$ cat config.mk
export PLATFORM = asap7
export DESIGN_NAME = gpio_port_ctrl_flat
export DESIGN_NICKNAME = d
export VERILOG_FILES = /design/src/rtl/gpio_pkg.sv /design/src/rtl/gpio_port_ctrl_if.sv /design/src/rtl/gpio_sync2.sv /design/src/rtl/gpio_port_ctrl.sv /design/src/flat_wrapper.sv
export SDC_FILE = /design/constraint.sdc
export NUM_CORES = 1
export LEC_CHECK = 0
export ABC_CLOCK_PERIOD_IN_PS = 338
export BUFFER_PORTS_ARGS = -buffer_cell BUFx3_ASAP7_75t_R
export CAP_MARGIN = 20
export CORE_AREA = 1 1 10.1 17.1
export CORNER = BC
export DETAILED_ROUTE_END_ITERATION = 6
export DIE_AREA = 0 0 11.1 18.1
export MAX_ROUTING_LAYER = M5
export PLACE_DENSITY = 0.57
export SLEW_MARGIN = 20
export SYNTH_ARGS = -nofsm -noshare
export SYNTH_HDL_FRONTEND = slang
export SYNTH_HIERARCHICAL = 1
export SYNTH_MINIMUM_KEEP_SIZE = 0
export SYNTH_SLANG_ARGS = --single-unit
export TNS_END_PERCENT = 10
$ cat constraint.sdc
# times in ps, capacitances in fF
create_clock -name CLK -period 338 [get_ports CLK]
set_clock_uncertainty 10 [all_clocks]
set_input_delay 33.8 -clock CLK [delete_from_list [all_inputs] [get_ports CLK]]
set_output_delay 33.8 -clock CLK [all_outputs]
set_load 5 [all_outputs]
$ cat src/rtl/gpio_pkg.sv
// Shared types and constants for the GPIO port controller.
package gpio_pkg;

  typedef enum logic [1:0] {
    IDLE   = 2'd0,
    ACCESS = 2'd1,
    TURN   = 2'd2,
    DONE   = 2'd3
  } gpio_state_t;

  localparam logic [1:0] ADDR_DOUT = 2'd0;
  localparam logic [1:0] ADDR_DIR  = 2'd1;
  localparam logic [1:0] ADDR_PIN  = 2'd2;
  localparam logic [1:0] ADDR_IRQ  = 2'd3;

  localparam int TURN_W = 4;

endpackage

$ cat src/rtl/gpio_port_ctrl_if.sv
// Request/acknowledge register bus between the core and the GPIO port controller.
interface gpio_port_ctrl_if #(
  parameter int WIDTH = 8
);
  logic             REQ;
  logic             WE;
  logic [1:0]       ADDR;
  logic [WIDTH-1:0] WDATA;
  logic [WIDTH-1:0] RDATA;
  logic             ACK;
  logic             BUSY;

  modport master (
    output REQ, WE, ADDR, WDATA,
    input  RDATA, ACK, BUSY
  );

  modport slave (
    input  REQ, WE, ADDR, WDATA,
    output RDATA, ACK, BUSY
  );
endinterface

$ cat src/rtl/gpio_sync2.sv
// Two-flop synchroniser for asynchronous pin levels, synchronous active-high reset.
module gpio_sync2 #(
  parameter int WIDTH = 8
) (
  input  logic             CLK,
  input  logic             RST,
  input  logic [WIDTH-1:0] d,
  output logic [WIDTH-1:0] q
);
  logic [WIDTH-1:0] meta;

  always_ff @(posedge CLK) begin
    if (RST) begin
      meta <= '0;
      q    <= '0;
    end else begin
      meta <= d;
      q    <= meta;
    end
  end
endmodule

$ cat src/rtl/gpio_port_ctrl.sv
// GPIO port controller: DOUT/DIR registers, bus handshake FSM, input-to-output turnaround.
// Optional pin-change interrupt status enabled by defining GPIO_PORT_IRQ_EN.
module gpio_port_ctrl
  import gpio_pkg::*;
#(
  parameter int WIDTH    = 8,
  parameter int TURN_CYC = 2
) (
  input  logic             CLK,
  input  logic             RST,
  gpio_port_ctrl_if.slave  bus,
  input  logic [WIDTH-1:0] PIN_IN,
  output logic [WIDTH-1:0] PIN_OUT,
  output logic [WIDTH-1:0] PIN_OE
`ifdef GPIO_PORT_IRQ_EN
  ,
  output logic             IRQ
`endif
);

  localparam bit HAS_TURN = (TURN_CYC > 0);
  localparam int TURN_LOAD_I = (TURN_CYC > 0) ? TURN_CYC - 1 : 0;
  localparam logic [TURN_W-1:0] TURN_LOAD = TURN_LOAD_I[TURN_W-1:0];

  gpio_state_t state, state_nx;

  logic             we_q;
  logic [1:0]       addr_q;
  logic [WIDTH-1:0] wdata_q;
  logic [WIDTH-1:0] dout;
  logic [WIDTH-1:0] dir;
  logic [WIDTH-1:0] dir_prev;
  logic [WIDTH-1:0] rdata_q;
  logic [WIDTH-1:0] pin_s2;
  logic [WIDTH-1:0] status_rd;
  logic [WIDTH-1:0] read_val;
  logic [TURN_W-1:0] turn_cnt;
  logic             dir_rising;

  gpio_sync2 #(.WIDTH(WIDTH)) u_sync (
    .CLK (CLK),
    .RST (RST),
    .d   (PIN_IN),
    .q   (pin_s2)
  );

  always_ff @(posedge CLK) begin
    if (RST) state <= IDLE;
    else     state <= state_nx;
  end

  // A DIR write that turns any pin into an output must wait out the turnaround.
  assign dir_rising = we_q && (addr_q == ADDR_DIR) && (|(~dir & wdata_q));

  always_comb begin
    state_nx = state;
    case (state)
      IDLE:    if (bus.REQ) state_nx = ACCESS;
      ACCESS:  state_nx = (dir_rising && HAS_TURN) ? TURN : DONE;
      TURN:    if (turn_cnt == '0) state_nx = DONE;
      DONE:    state_nx = IDLE;
      default: state_nx = IDLE;
    endcase
  end

  always_comb begin
    bus.ACK   = (state == DONE);
    bus.BUSY  = (state != IDLE);
    bus.RDATA = (state == DONE) ? rdata_q : '0;
    PIN_OUT   = dout;
    PIN_OE    = (state == TURN) ? (dir_prev & dir) : dir;
  end

  always_comb begin
    read_val = '0;
    case (addr_q)
      ADDR_DOUT: read_val = dout;
      ADDR_DIR:  read_val = dir;
      ADDR_PIN:  read_val = pin_s2;
      ADDR_IRQ:  read_val = status_rd;
      default:   read_val = '0;
    endcase
  end

  always_ff @(posedge CLK) begin
    if (RST) begin
      we_q     <= 1'b0;
      addr_q   <= '0;
      wdata_q  <= '0;
      dout     <= '0;
      dir      <= '0;
      dir_prev <= '0;
      rdata_q  <= '0;
      turn_cnt <= '0;
    end else begin
      if (state == IDLE && bus.REQ) begin
        we_q    <= bus.WE;
        addr_q  <= bus.ADDR;
        wdata_q <= bus.WDATA;
      end
      if (state == ACCESS) begin
        dir_prev <= dir;
        if (we_q) begin
          if (addr_q == ADDR_DOUT) dout <= wdata_q;
          if (addr_q == ADDR_DIR)  dir  <= wdata_q;
        end else begin
          rdata_q <= read_val;
        end
      end
      if (state == ACCESS && state_nx == TURN)
        turn_cnt <= TURN_LOAD;
      else if (state == TURN && turn_cnt != '0)
        turn_cnt <= turn_cnt - 1'b1;
    end
  end

`ifdef GPIO_PORT_IRQ_EN
  logic [WIDTH-1:0] pin_s3;
  logic [WIDTH-1:0] status;
  logic [WIDTH-1:0] irq_set;
  logic [WIDTH-1:0] irq_clr;
  logic             irq_q;

  // Only input pins can raise a change event; a fresh edge beats a same-cycle clear.
  always_comb begin
    irq_set = (pin_s2 ^ pin_s3) & ~dir;
    irq_clr = (state == ACCESS && we_q && addr_q == ADDR_IRQ) ? wdata_q : '0;
  end

  always_ff @(posedge CLK) begin
    if (RST) begin
      pin_s3 <= '0;
      status <= '0;
      irq_q  <= 1'b0;
    end else begin
      pin_s3 <= pin_s2;
      status <= (status & ~irq_clr) | irq_set;
      irq_q  <= |status;
    end
  end

  assign status_rd = status;
  assign IRQ       = irq_q;
`else
  assign status_rd = '0;
`endif

endmodule

$ cat src/flat_wrapper.sv
// flat-port wrapper written by rule: the top's interface ports become plain ports
module gpio_port_ctrl_flat import gpio_pkg::*;
#(
  parameter int WIDTH    = 8,
  parameter int TURN_CYC = 2
)
  (CLK, RST, PIN_IN, PIN_OUT, PIN_OE, bus_REQ, bus_WE, bus_ADDR, bus_WDATA, bus_RDATA, bus_ACK, bus_BUSY);
  gpio_port_ctrl_if #(.WIDTH(WIDTH)) bus_i ();
  input  logic CLK;
  input  logic RST;
  input  logic [WIDTH-1:0] PIN_IN;
  output logic [WIDTH-1:0] PIN_OUT;
  output logic [WIDTH-1:0] PIN_OE;
  input wire logic [$bits(bus_i.REQ)-1:0] bus_REQ;
  input wire logic [$bits(bus_i.WE)-1:0] bus_WE;
  input wire logic [$bits(bus_i.ADDR)-1:0] bus_ADDR;
  input wire logic [$bits(bus_i.WDATA)-1:0] bus_WDATA;
  output wire logic [$bits(bus_i.RDATA)-1:0] bus_RDATA;
  output wire logic [$bits(bus_i.ACK)-1:0] bus_ACK;
  output wire logic [$bits(bus_i.BUSY)-1:0] bus_BUSY;
  assign bus_i.REQ = bus_REQ;
  assign bus_i.WE = bus_WE;
  assign bus_i.ADDR = bus_ADDR;
  assign bus_i.WDATA = bus_WDATA;
  assign bus_RDATA = bus_i.RDATA;
  assign bus_ACK = bus_i.ACK;
  assign bus_BUSY = bus_i.BUSY;
  gpio_port_ctrl #(.WIDTH(WIDTH), .TURN_CYC(TURN_CYC)) u_core (.CLK(CLK), .RST(RST), .bus(bus_i), .PIN_IN(PIN_IN), .PIN_OUT(PIN_OUT), .PIN_OE(PIN_OE));
endmodule
==> key figures, run 1 <==
Run status
  • Status: finished clean

Synthesis
  • Seq cells post-synth: 65
  • Yosys warnings: 34
  • Post-synthesis net count: 330
  • Mean area per synthesized cell: 0.1377 µm²
  • Post-Syn Area: 42.41 µm²
  • Async SR Flop Fraction: 0
  • Post-Syn Instances: 308
  • Synth cell types: 34
  • Top FF cell, synth: DFFHQNx1
  • Sequential area share after synthesis: 0.4469

Routing
  • Post-route DRC violation count: 0
  • Routed vias: 2823
  • Drt via density: 5.761
  • WL/cell: 1.780 µm
  • Final WL: 872 µm
  • DRT iter0 DRCs: 55
  • TritonRoute pass-1 iters: 4
  • Routed Antenna Nets: 0

Placed design
  • GP Congestion: 0.5942
  • HPWL Detailed: 643.5 µm
  • PortBufs: 47
  • Post-Place Setup Slack: 112.2 ps

STA
  • Tcrit/Tclk final: 0.7147
  • Final setup vio count: 0
  • Post-route minimum period: 241.6 ps
  • FMAX: 4139 MHz
  • Slew @ Worst Pin: 124.2 ps
  • Setup TNS: 0 ps
  • Final setup margin: 96.42 ps
  • Fin. max-slew vios: 0
  • Final Hold Fails: 0
  • Slew HR: 0.6118
  • RSZ-0062 raised after global routing: no

Die
  • Die Wd: 11.10 µm
  • CORE AREA: 144.5 µm²
  • Die Y: 18.10 µm
  • # IOs: 48
  • Die area: 200.9 µm²
  • Initial Util: 0.2935
  • Row cnt: 59

Clock tree
  • PostCTS Resize Cnt: 0
  • Worst-case clock buffer depth: 2
  • Worst skew pair latency: 47 ps
  • Clock-pin slew on the worst setup and hold paths: 19 ps
  • Sink Count: 65
  • Number of CTS-inserted buffers: 9
  • CTS tree: built
  • H-tree depth: 3
  • Root Driver: BUFx4

Global routing
  • M4 usage in global routing: 0.01410
  • Tot GR Track Use: 0.07272
  • Largest net degree at the start of global routing: 28
  • Total grt overflow: 0
  • M3 Use GR: 0.1249
  • Most used routing layer in global routing: M3
  • Vias in the first global route: 2747
  • Global-route wire length before repair: 1.371 mm
  • Grt M2 use: 0.1014

Setup path
  • R2R cell count: 4
  • Largest stage delay on the critical path: 66 ps
  • Crit-path max FO: 11
  • Slowest cell on crit path: DFFHQNx1
  • Critical path endpoint category: primary output
  • Arr. time, crit path: 198 ps
  • Setup CP Type: register to primary output
  • CP startpoint kind: register
  • Required @ worst endpoint: 294 ps
  • Worst-path cell chain: INVx3 -> AND2x2 -> AOI21x1 -> BUFx3
  • Flop2flop setup slack: 113 ps

Layout
  • Fraction of layout cells with a size suffix above 1: 0.4113
  • Final nets: 389
  • # diodes: 0
  • Synthesis-to-layout area growth: 22.28%

Min path
  • Min-delay worst type: input port to register
  • Hold path depth: 3

Power
  • Leakage power: 32.47 nW
  • Max VDD drop: 3760 µV
  • PwrDens: 15610 nW/µm²

Flow run
  • Max Cap Violations: 0
## stage by stage
stage | cell area (µm²) | util | hold WS (ps) | cells | power (mW)
after floorplan | 42.41 | - | 22.59 | 308 | 0.5145
after global placement | 48.33 | 0.3344 | 23.00 | 457 | 0.5357
after detailed placement | 48.33 | 0.3344 | 23.06 | 457 | 0.5366
after CTS | 51.86 | 0.3589 | 1.826 | 490 | 0.8138
after global routing | 51.86 | 0.3589 | 0.9313 | 490 | 0.8297
final | 51.86 | 0.3589 | 2.829 | 490 | 0.8098
## final timing paths
check | start | to
hold reg to reg | u_core/u_sync/meta[3] | u_core/u_sync/q[3]
hold / removal | bus_WDATA[3] | u_core/wdata_q[3]
setup reg to reg | u_core/state[1] | u_core/dir[7]
setup / recovery | u_core/state[1] | PIN_OE[3]
## flip-flops by register name, indices dropped and copies added, names as in the netlist
register and count:
u_core/wdata_q 8, u_core/PIN_OUT 8, u_core/u_sync/meta 8, u_core/dir 8, u_core/u_sync/q 8, u_core/we_q 1, u_core/state 2, u_core/addr_q 2
u_core/rdata_q 8, u_core/dir_prev 8, u_core/turn_cnt 4
## timing repair
action / 4_1_cts / 5_1_grt
endpoints found under the hold margin: 14 / 0
setup buffers: 0 / 0
hold buffers: 17 / 0
## cells in the mapped netlist (2+ instances only)
library cell,n,area share
AND2x2,4,0.0083
AND2x4,8,0.028
AND3x1,6,0.012
AO21x1,7,0.014
AOI21x1,10,0.028
AOI221x1,7,0.034
AOI22x1,4,0.014
BUFx2,12,0.021
BUFx6f,4,0.014
DFFHQNx1,65,0.45
INVx1,41,0.042
NAND2x1,42,0.087
NOR2x1,17,0.035
OA211x2,38,0.10
OA21x2,11,0.026
OR3x1,12,0.025
OR4x1,2,0.0048
OR5x1,2,0.0055
## placed cells by master, fill, tap and decap left out, types with 2 or more instances in the layout
cell and n:
BUFx4 9, INVx3 3, INVx1 41, AOI22x1 4
OR4x1 2, INVx6 3, AOI21x1 10, AND3x1 6
DFFHQNx1 65, OR3x1 12, AOI221x1 7, BUFx2 17
AND2x2 4, BUFx3 49, OA211x2 38, AND2x4 8
AO21x1 7, OR5x1 2, NAND2x1 42, NOR2x1 17
OA21x2 11, BUFx24 2
## worst max-delay path: cells and delay by family, from the launching register on
kind	cells	cell delay (ps)
DFF	1	66
buffers and inverters	2	32
and+or+nand+nor	1	33
AOI/OAI and AO/OA	1	14
## final cells by class
cell class / count / area (µm²)
Sequential cell: 65 / 18.95
Inverter: 45 / 2.172
Clock inverter: 5 / 0.4957
Fill cell: 708 / 92.66
Clock buffer: 11 / 1.793
Tap cell: 118 / 3.441
Timing Repair Buffer: 66 / 5.526
Multi-Input combinational cell: 180 / 19.48
## report_power, final
group / internal, mW / switching (mW) / leakage, nW / total [mW]
clock: 0.153 / 0.127 / 1.99 / 0.280
sequential: 0.334 / 0.0281 / 10.6 / 0.362
combinational: 0.0762 / 0.0908 / 19.9 / 0.167
## layer usage
layer | vias to the layer above | wire, µm | share of wire
M2 | 1511 | 304 | 0.35
M1 | 1161 | - | -
M7 | - | 0 | 0
M3 | 106 | 478 | 0.55
M4 | 45 | 38 | 0.044
M5 | 0 | 50 | 0.057
M6 | 0 | 0 | 0
## logic make-up (layout without fill, tap and decap cells)
family	after synthesis	count (layout)	synth area share
and+or+nand+nor	100	100	0.2272
DFF	65	65	0.4469
AOI/OAI and AO/OA	80	80	0.2320
buffers and inverters	63	127	0.09385
Note: power is estimated with default switching activity, not from simulation.
==> inputs of run 2 (changes only) <==
Settings changed: ABC_AREA from default to 1, ABC_CLOCK_PERIOD_IN_PS 338 to 250, CORE_AREA 1 1 10.1 17.1 to 1 1 10.3 17.4, DIE_AREA 0 0 11.1 18.1 to 0 0 11.3 18.4, PLACE_DENSITY 0.57 to 0.56.
Clock period 338 ps to 250 ps, I/O delays scaled along.
==> key figures, run 2 <==
Run status
  • Status: finished clean (unchanged)

Setup path
  • Family with the most delay on the worst path: flip-flops (unchanged)
  • Reg2reg start: u_core/state[1] (unchanged)
  • Worst-path cell chain: INVx1 -> NOR2x1 -> INVx2 -> OA21x2 -> BUFx3 (was INVx3 -> AND2x2 -> AOI21x1 -> BUFx3)
  • R2R Path End: u_core/PIN_OUT[1] (was u_core/dir[7])
  • R2R cell count: 4 (unchanged)
  • Flop2flop setup slack: 42 ps (was 113 ps)
  • Arr. time, crit path: 196 ps (was 198 ps)
  • CP startpoint kind: register (unchanged)
  • Bufs and invs on worst path: 3 (was 2)
  • Required @ worst endpoint: 215 ps (was 294 ps)
  • Setup CP Type: register to primary output (unchanged)
  • Crit-path max FO: 8 (was 11)
  • Slowest cell on crit path: DFFHQNx2 (was DFFHQNx1)
  • Critical path endpoint category: primary output (unchanged)
  • Largest stage delay on the critical path: 54 ps (was 66 ps)

Min path
  • Hold_sp: bus_WDATA[7] (was bus_WDATA[3])
  • Min-delay worst type: input port to register (unchanged)
  • Hold path depth: 4 (was 3)
  • Worst hold endpoint: u_core/wdata_q[7] (was u_core/wdata_q[3])

Die
  • Die Y: 18.40 µm (was 18.10 µm)
  • # IOs: 48 (unchanged)
  • Initial Util: 0.2937 (was 0.2935)
  • CORE AREA: 149.6 µm² (was 144.5 µm²)
  • Die area: 207.9 µm² (was 200.9 µm²)
  • Row cnt: 60 (was 59)
  • Die Wd: 11.30 µm (was 11.10 µm)

Placed design
  • PortBufs: 47 (unchanged)
  • Placed insts: 493 (was 457)
  • HPWL Detailed: 657 µm (was 643.5 µm)
  • GP Congestion: 0.5632 (was 0.5942)

Global routing
  • Vias in the first global route: 2913 (was 2747)
  • Total grt overflow: 0 (unchanged)
  • Global-route wire length before repair: 1.370 mm (was 1.371 mm)
  • Largest net degree at the start of global routing: 30 (was 28)
  • Tot GR Track Use: 0.06913 (was 0.07272)

STA
  • Slew HR: 0.6825 (was 0.6118)
  • Final setup vio count: 0 (unchanged)
  • Fin. max-slew vios: 0 (unchanged)
  • Post-route minimum period: 231.5 ps
  • Setup TNS: 0 ps (unchanged)
  • Final Hold Fails: 0 (unchanged)
  • Slew @ Worst Pin: 101.6 ps (was 124.2 ps)
  • Tcrit/Tclk final: 0.9260
  • RSZ-0062 raised after global routing: no (unchanged)
  • FMAX: 4320 MHz

Clock tree
  • CTS tree: built (unchanged)
  • Post-CTS setup buffers: 0 (unchanged)
  • Number of CTS-inserted buffers: 9 (unchanged)
  • Worst-case clock buffer depth: 2 (unchanged)
  • Sink Count: 65 (unchanged)
  • Clock-pin slew on the worst setup and hold paths: 10 ps (was 19 ps)
  • Worst skew pair latency: 48 ps (was 47 ps)
  • H-tree depth: 3 (unchanged)
  • Root Driver: BUFx4 (unchanged)

Synthesis
  • Top FF cell, synth: DFFHQNx1 (unchanged)
  • Largest family of logic cells by synthesized area: compound AO/OA/AOI/OAI gates (unchanged)
  • Post-Syn Area: 43.93 µm² (was 42.41 µm²)
  • Post-Syn Instances: 337 (was 308)
  • Area contributors post-synth: DFFHQNx1, OA21x2, INVx1 (was DFFHQNx1, OA211x2, NAND2x1)
  • Synth area leader: DFFHQNx1 (unchanged)
  • Synth cell types: 28 (was 34)
  • Post-synthesis adder-cell area fraction: 0 (unchanged)
  • Yosys warnings: 34 (unchanged)
  • Compound-Gate Fraction of Synth Area: 0.2712 (was 0.2320)
  • Sequential area share after synthesis: 0.4315 (was 0.4469)
  • Async SR Flop Fraction: 0 (unchanged)
  • Post-synthesis net count: 359 (was 330)
  • Mean area per synthesized cell: 0.1304 µm² (was 0.1377 µm²)
  • Top cells by count, synth: INVx1, OA21x2, DFFHQNx1 (was DFFHQNx1, NAND2x1, INVx1)
  • Count leader, synth: INVx1 (was DFFHQNx1)
  • XOR/XNOR share of the synthesized area: 0 (unchanged)
  • Synth top area share: 0.4315 (was 0.4469)
  • Simple-gate share of the synthesized area: 0.1796 (was 0.2272)
  • Seq cells post-synth: 65 (unchanged)

Power
  • Combinational fraction of design power: 0.221 (was 0.206)
  • Clk network pwr share: 0.359 (was 0.346)
  • Leakage power: 34.52 nW (was 32.47 nW)
  • Switching Share: 0.2699 (was 0.3036)
  • PwrDens: 20310 nW/µm² (was 15610 nW/µm²)
  • Max VDD drop: 5556 µV (was 3760 µV)
  • Internal power: 832.5 µW (was 563.9 µW)
  • Flop pwr share: 0.420 (was 0.448)
  • Psw: 307.8 µW (was 245.9 µW)

Routing
  • Wire length on M3: 470 µm (was 478 µm)
  • M2 wire length: 299 µm (was 304 µm)
  • Routed Antenna Nets: 0 (unchanged)
  • WL/cell: 1.512 µm (was 1.780 µm)
  • Post-route DRC violation count: 0 (unchanged)
  • Drt via density: 5.282 (was 5.761)
  • Routed vias: 2942 (was 2823)
  • TritonRoute pass-1 iters: 3 (was 4)
  • Final WL: 842 µm (was 872 µm)
  • M4 WL: 38 µm (unchanged)
  • DRT iter0 DRCs: 56 (was 55)

Layout
  • Fraction of layout cells with a size suffix above 1: 0.4920 (was 0.4113)
  • # diodes: 0 (unchanged)
  • Synthesis-to-layout area growth: 27.78% (was 22.28%)
  • Filler instances: 764 (was 708)
  • Final nets: 455 (was 389)
  • Final cell count without fillers: 557 (was 490)
  • Core Util, Final: 0.3752 (was 0.3589)
  • Most frequent cells in the layout: INVx1, OA21x2, DFFHQNx1 (was DFFHQNx1, BUFx3, NAND2x1)

Flow run
  • Max Cap Violations: 0 (unchanged)
-- run 2: metrics by stage --
step / hold slack (ps) / instance area [µm²] / total power [mW] / worst slack [ps]
finish: 5.389 / 56.13 / 1.140 / 18.51
global route: 3.456 / 56.13 / 1.171 / 7.890
floorplan: 14.76 / 43.93 / 0.6945 / 78.69
CTS: 2.957 / 56.10 / 1.149 / 1.407
global placement: 26.24 / 50.02 / 0.7247 / 43.84
detailed placement: 26.29 / 50.02 / 0.7264 / 39.54
-- run 2: cell families after synthesis --
logic type | count (synthesis)
buffers and inverters | 88
flip-flops | 65
AND/OR/NAND/NOR | 76
AO/OA/AOI/OAI | 108
-- run 2: worst register-to-register path, stage delays in order, from the launching register on --
cell	delay [ps]
DFFHQNx1	57
INVx4	11
NOR2x2	22
AND3x1	67
OA21x2	32
-- run 2: worst max-delay path by stage --
stage | from | to | slack (ps) | cells after the start
floorplan | u_core/state[1] | u_core/PIN_OUT[5] | 79 | 7
global placement | u_core/state[1] | u_core/PIN_OUT[5] | 44 | 4
detailed placement | u_core/state[1] | u_core/PIN_OUT[5] | 40 | 4
CTS | u_core/state[0] | PIN_OE[3] | 1 | 5
global route | u_core/state[0] | PIN_OE[1] | 8 | 5
finish | u_core/state[0] | PIN_OE[1] | 19 | 5
-- run 2: routing by layer --
layer	global-route usage	up-vias	part of all wire
M2	0.09864	1566	0.36
M6	-	0	0
M7	-	-	0
M3	0.1191	89	0.56
M5	0.02474	0	0.040
M1	-	1253	-
M4	0.01326	34	0.045
-- run 2: layout make-up --
cell class	instances	area, µm²	area share
Clock inverter	1	0.07290	0.001299
Clock buffer	14	2.435	0.04338
Inverter	74	3.353	0.05974
Tap cell	120	3.499	0.06234
Multi-Input combinational cell	184	19.80	0.3527
Timing Repair Buffer	99	8.004	0.1426
Sequential cell	65	18.97	0.3379
-- run 2: timing repair --
action                                  CTS  global route
endpoints found under the setup margin    0             8
hold endpoints to repair                 24             0
resized for setup                         0             2
hold buffers                             49             0
-- run 2: power by group through the flow --
stage                     Sequential (mW)  Combinational [mW]  Clock, mW
after CTS                           0.480               0.254      0.415
after global routing                0.481               0.265      0.426
after detailed placement            0.490               0.236          0
after floorplan                     0.485               0.209          0
final                               0.479               0.252      0.409
after global placement              0.490               0.235          0
==> inputs of run 3 (changes only) <==
Settings changed: BUFFER_PORTS_ARGS -buffer_cell BUFx3_ASAP7_75t_R to default, DONT_BUFFER_PORTS from default to 1, PLACE_DENSITY 0.56 to 0.53.
==> key figures, run 3 (synthesized netlist as in run 2, its figures left out) <==
Routing
  • Post-route DRC violation count: 0 (unchanged)
  • WL/cell: 1.619 µm (was 1.512 µm)
  • Routed Antenna Nets: 0 (unchanged)
  • Final WL: 855 µm (was 842 µm)
  • Drt via density: 5.388 (was 5.282)
  • Routed vias: 2845 (was 2942)
  • DRT iter0 DRCs: 44 (was 56)
  • TritonRoute pass-1 iters: 2 (was 3)
  • M2 wire length: 298 µm (was 299 µm)
  • Wire length on M3: 475 µm (was 470 µm)
  • M4 WL: 46 µm (was 38 µm)

Power
  • Max VDD drop: 5410 µV (was 5556 µV)
  • Clk network pwr share: 0.403 (was 0.359)
  • PwrDens: 22510 nW/µm² (was 20310 nW/µm²)
  • Combinational fraction of design power: 0.204 (was 0.221)
  • Leakage power: 31.83 nW (was 34.52 nW)
  • Switching Share: 0.2596 (was 0.2699)
  • Internal power: 895.1 µW (was 832.5 µW)
  • Flop pwr share: 0.393 (was 0.420)
  • Psw: 313.8 µW (was 307.8 µW)

STA
  • RSZ-0062 raised after global routing: no (unchanged)
  • Slew @ Worst Pin: 210.9 ps (was 101.6 ps)
  • Setup TNS: 0 ps (unchanged)
  • Tcrit/Tclk final: 0.9556 (was 0.9260)
  • Final Hold Fails: 0 (unchanged)
  • FMAX: 4186 MHz (was 4320 MHz)
  • Fin. max-slew vios: 0 (unchanged)
  • Final setup margin: 11.09 ps (was 18.51 ps)
  • Post-route minimum period: 238.9 ps (was 231.5 ps)
  • Final setup vio count: 0 (unchanged)
  • Slew HR: 0.3409 (was 0.6825)

Layout
  • Filler instances: 754 (was 764)
  • Fraction of layout cells with a size suffix above 1: 0.4510 (was 0.4920)
  • Commonest non-fill, non-tap cell in the layout: INVx1
  • Multi-input logic area: 19.80 µm² (unchanged)
  • # diodes: 0 (unchanged)
  • Synthesis-to-layout area growth: 22.27% (was 27.78%)
  • Most frequent cells in the layout: INVx1, OA21x2, BUFx2 (was INVx1, OA21x2, DFFHQNx1)
  • Final nets: 425 (was 455)
  • Register area: 18.95 µm² (was 18.97 µm²)

Clock tree
  • CTS tree: built (unchanged)
  • H-tree depth: 3 (unchanged)
  • Number of CTS-inserted buffers: 9 (unchanged)
  • Worst-case clock buffer depth: 2 (unchanged)
  • Worst skew pair latency: 47 ps (was 48 ps)
  • Root Driver: BUFx4 (unchanged)
  • PostCTS Resize Cnt: 0 (unchanged)
  • CTS Hold Bufs: 66 (was 49)
  • Post-CTS setup buffers: 0 (unchanged)
  • Sink Count: 65 (unchanged)
  • Clock-pin slew on the worst setup and hold paths: 17 ps (was 10 ps)

Min path
  • Worst hold endpoint: u_core/wdata_q[7] (unchanged)
  • Hold path depth: 4 (unchanged)
  • Hold_sp: bus_WDATA[7] (unchanged)
  • Min-delay worst type: input port to register (unchanged)

Setup path
  • R2R cell count: 5 (was 4)
  • Arr. time, crit path: 204 ps (was 196 ps)
  • Required @ worst endpoint: 215 ps (about the same)
  • CP startpoint kind: register (unchanged)
  • Setup CP Type: register to primary output (unchanged)
  • Critical path endpoint category: primary output (unchanged)
  • R2R Path End: u_core/turn_cnt[2] (was u_core/PIN_OUT[1])
  • Crit-path max FO: 8 (unchanged)
  • Flop2flop setup slack: 46 ps (was 42 ps)
  • Reg2reg start: u_core/state[1] (unchanged)

Placed design
  • HPWL Detailed: 648.4 µm (was 657 µm)
  • PortBufs: 0 (was 47)
  • Post-Place Setup Slack: 44.48 ps (was 39.54 ps)
  • GP Congestion: 0.5669 (was 0.5632)

Global routing
  • Vias in the first global route: 2680 (was 2913)
  • M4 usage in global routing: 0.01662 (was 0.01326)
  • Global-route wire length before repair: 1.337 mm (was 1.370 mm)
  • Total grt overflow: 0 (unchanged)
  • Largest net degree at the start of global routing: 40 (was 30)
  • Tot GR Track Use: 0.06918 (was 0.06913)
  • Most used routing layer in global routing: M3 (unchanged)
  • M3 Use GR: 0.1184 (was 0.1191)
  • Grt M2 use: 0.09831 (was 0.09864)

Flow run
  • Max Cap Violations: 0 (unchanged)

Die
  • Row cnt: 60 (unchanged)
  • # IOs: 48 (unchanged)
  • Initial Util: 0.2937 (unchanged)
  • CORE AREA: 149.6 µm² (unchanged)
  • Die area: 207.9 µm² (unchanged)
  • Die Wd: 11.30 µm (unchanged)
  • Die Y: 18.40 µm (unchanged)

Run status
  • Status: finished clean (unchanged)
-- run 3: cell count changes in the layout (fill, tap and decap cells not counted), sizes merged --
cell,change
BUF,-30
INV,+1
-- run 3: how the worst max path moves through the flow --
stage                     depth (start not counted)  slack [ps]             from                  to
after floorplan                                   7          79  u_core/state[1]   u_core/PIN_OUT[5]
after global placement                            6          50  u_core/state[1]  u_core/turn_cnt[0]
after detailed placement                          6          44  u_core/state[1]  u_core/turn_cnt[0]
after CTS                                         4          11  u_core/state[0]           PIN_OE[3]
after global routing                              4           4  u_core/state[0]           PIN_OE[3]
final                                             4          11  u_core/state[0]           PIN_OE[3]
-- run 3: per-layer routing --
metal  part of all wire  up-vias
M4                0.054       35
M2                 0.35     1517
M5                0.040        0
M1                    -     1194
M6                    0        0
M3                 0.56       99
M7                    0        -
-- run 3: area by class of cell --
type                       count  share of cell area
clock inverter                 2            0.002714
multi-input combinational    184              0.3686
clock buffer                  14             0.05402
inverter                      74             0.06216
tap                          120             0.06515
timing repair buffer          69             0.09446
sequential                    65              0.3529
-- run 3: worst max-delay path, cell delays in order, from the launching register on --
cell and delay [ps]:
DFFHQNx1 57, INVx1 20, NOR2x1 18, INVx1 29
OA21x2 31
-- run 3: power by group through the flow --
stage	registers (mW)	logic (mW)	clock network, mW
after floorplan	0.485	0.209	0
after global placement	0.490	0.208	0
after detailed placement	0.490	0.209	0
after CTS	0.476	0.248	0.490
after global routing	0.477	0.259	0.501
final	0.475	0.246	0.487
-- run 3: metrics by stage --
stage	total power, mW	instance area (µm²)	utilization	cells	hold WS [ps]
finish	1.209	53.71	0.3591	528	5.546
global route	1.238	53.71	0.3591	528	3.249
CTS	1.213	53.71	0.3591	528	4.102
detailed placement	0.6987	45.85	0.3065	446	15.18
global placement	0.6974	45.85	0.3065	446	15.01
floorplan	0.6945	43.93	-	337	14.76
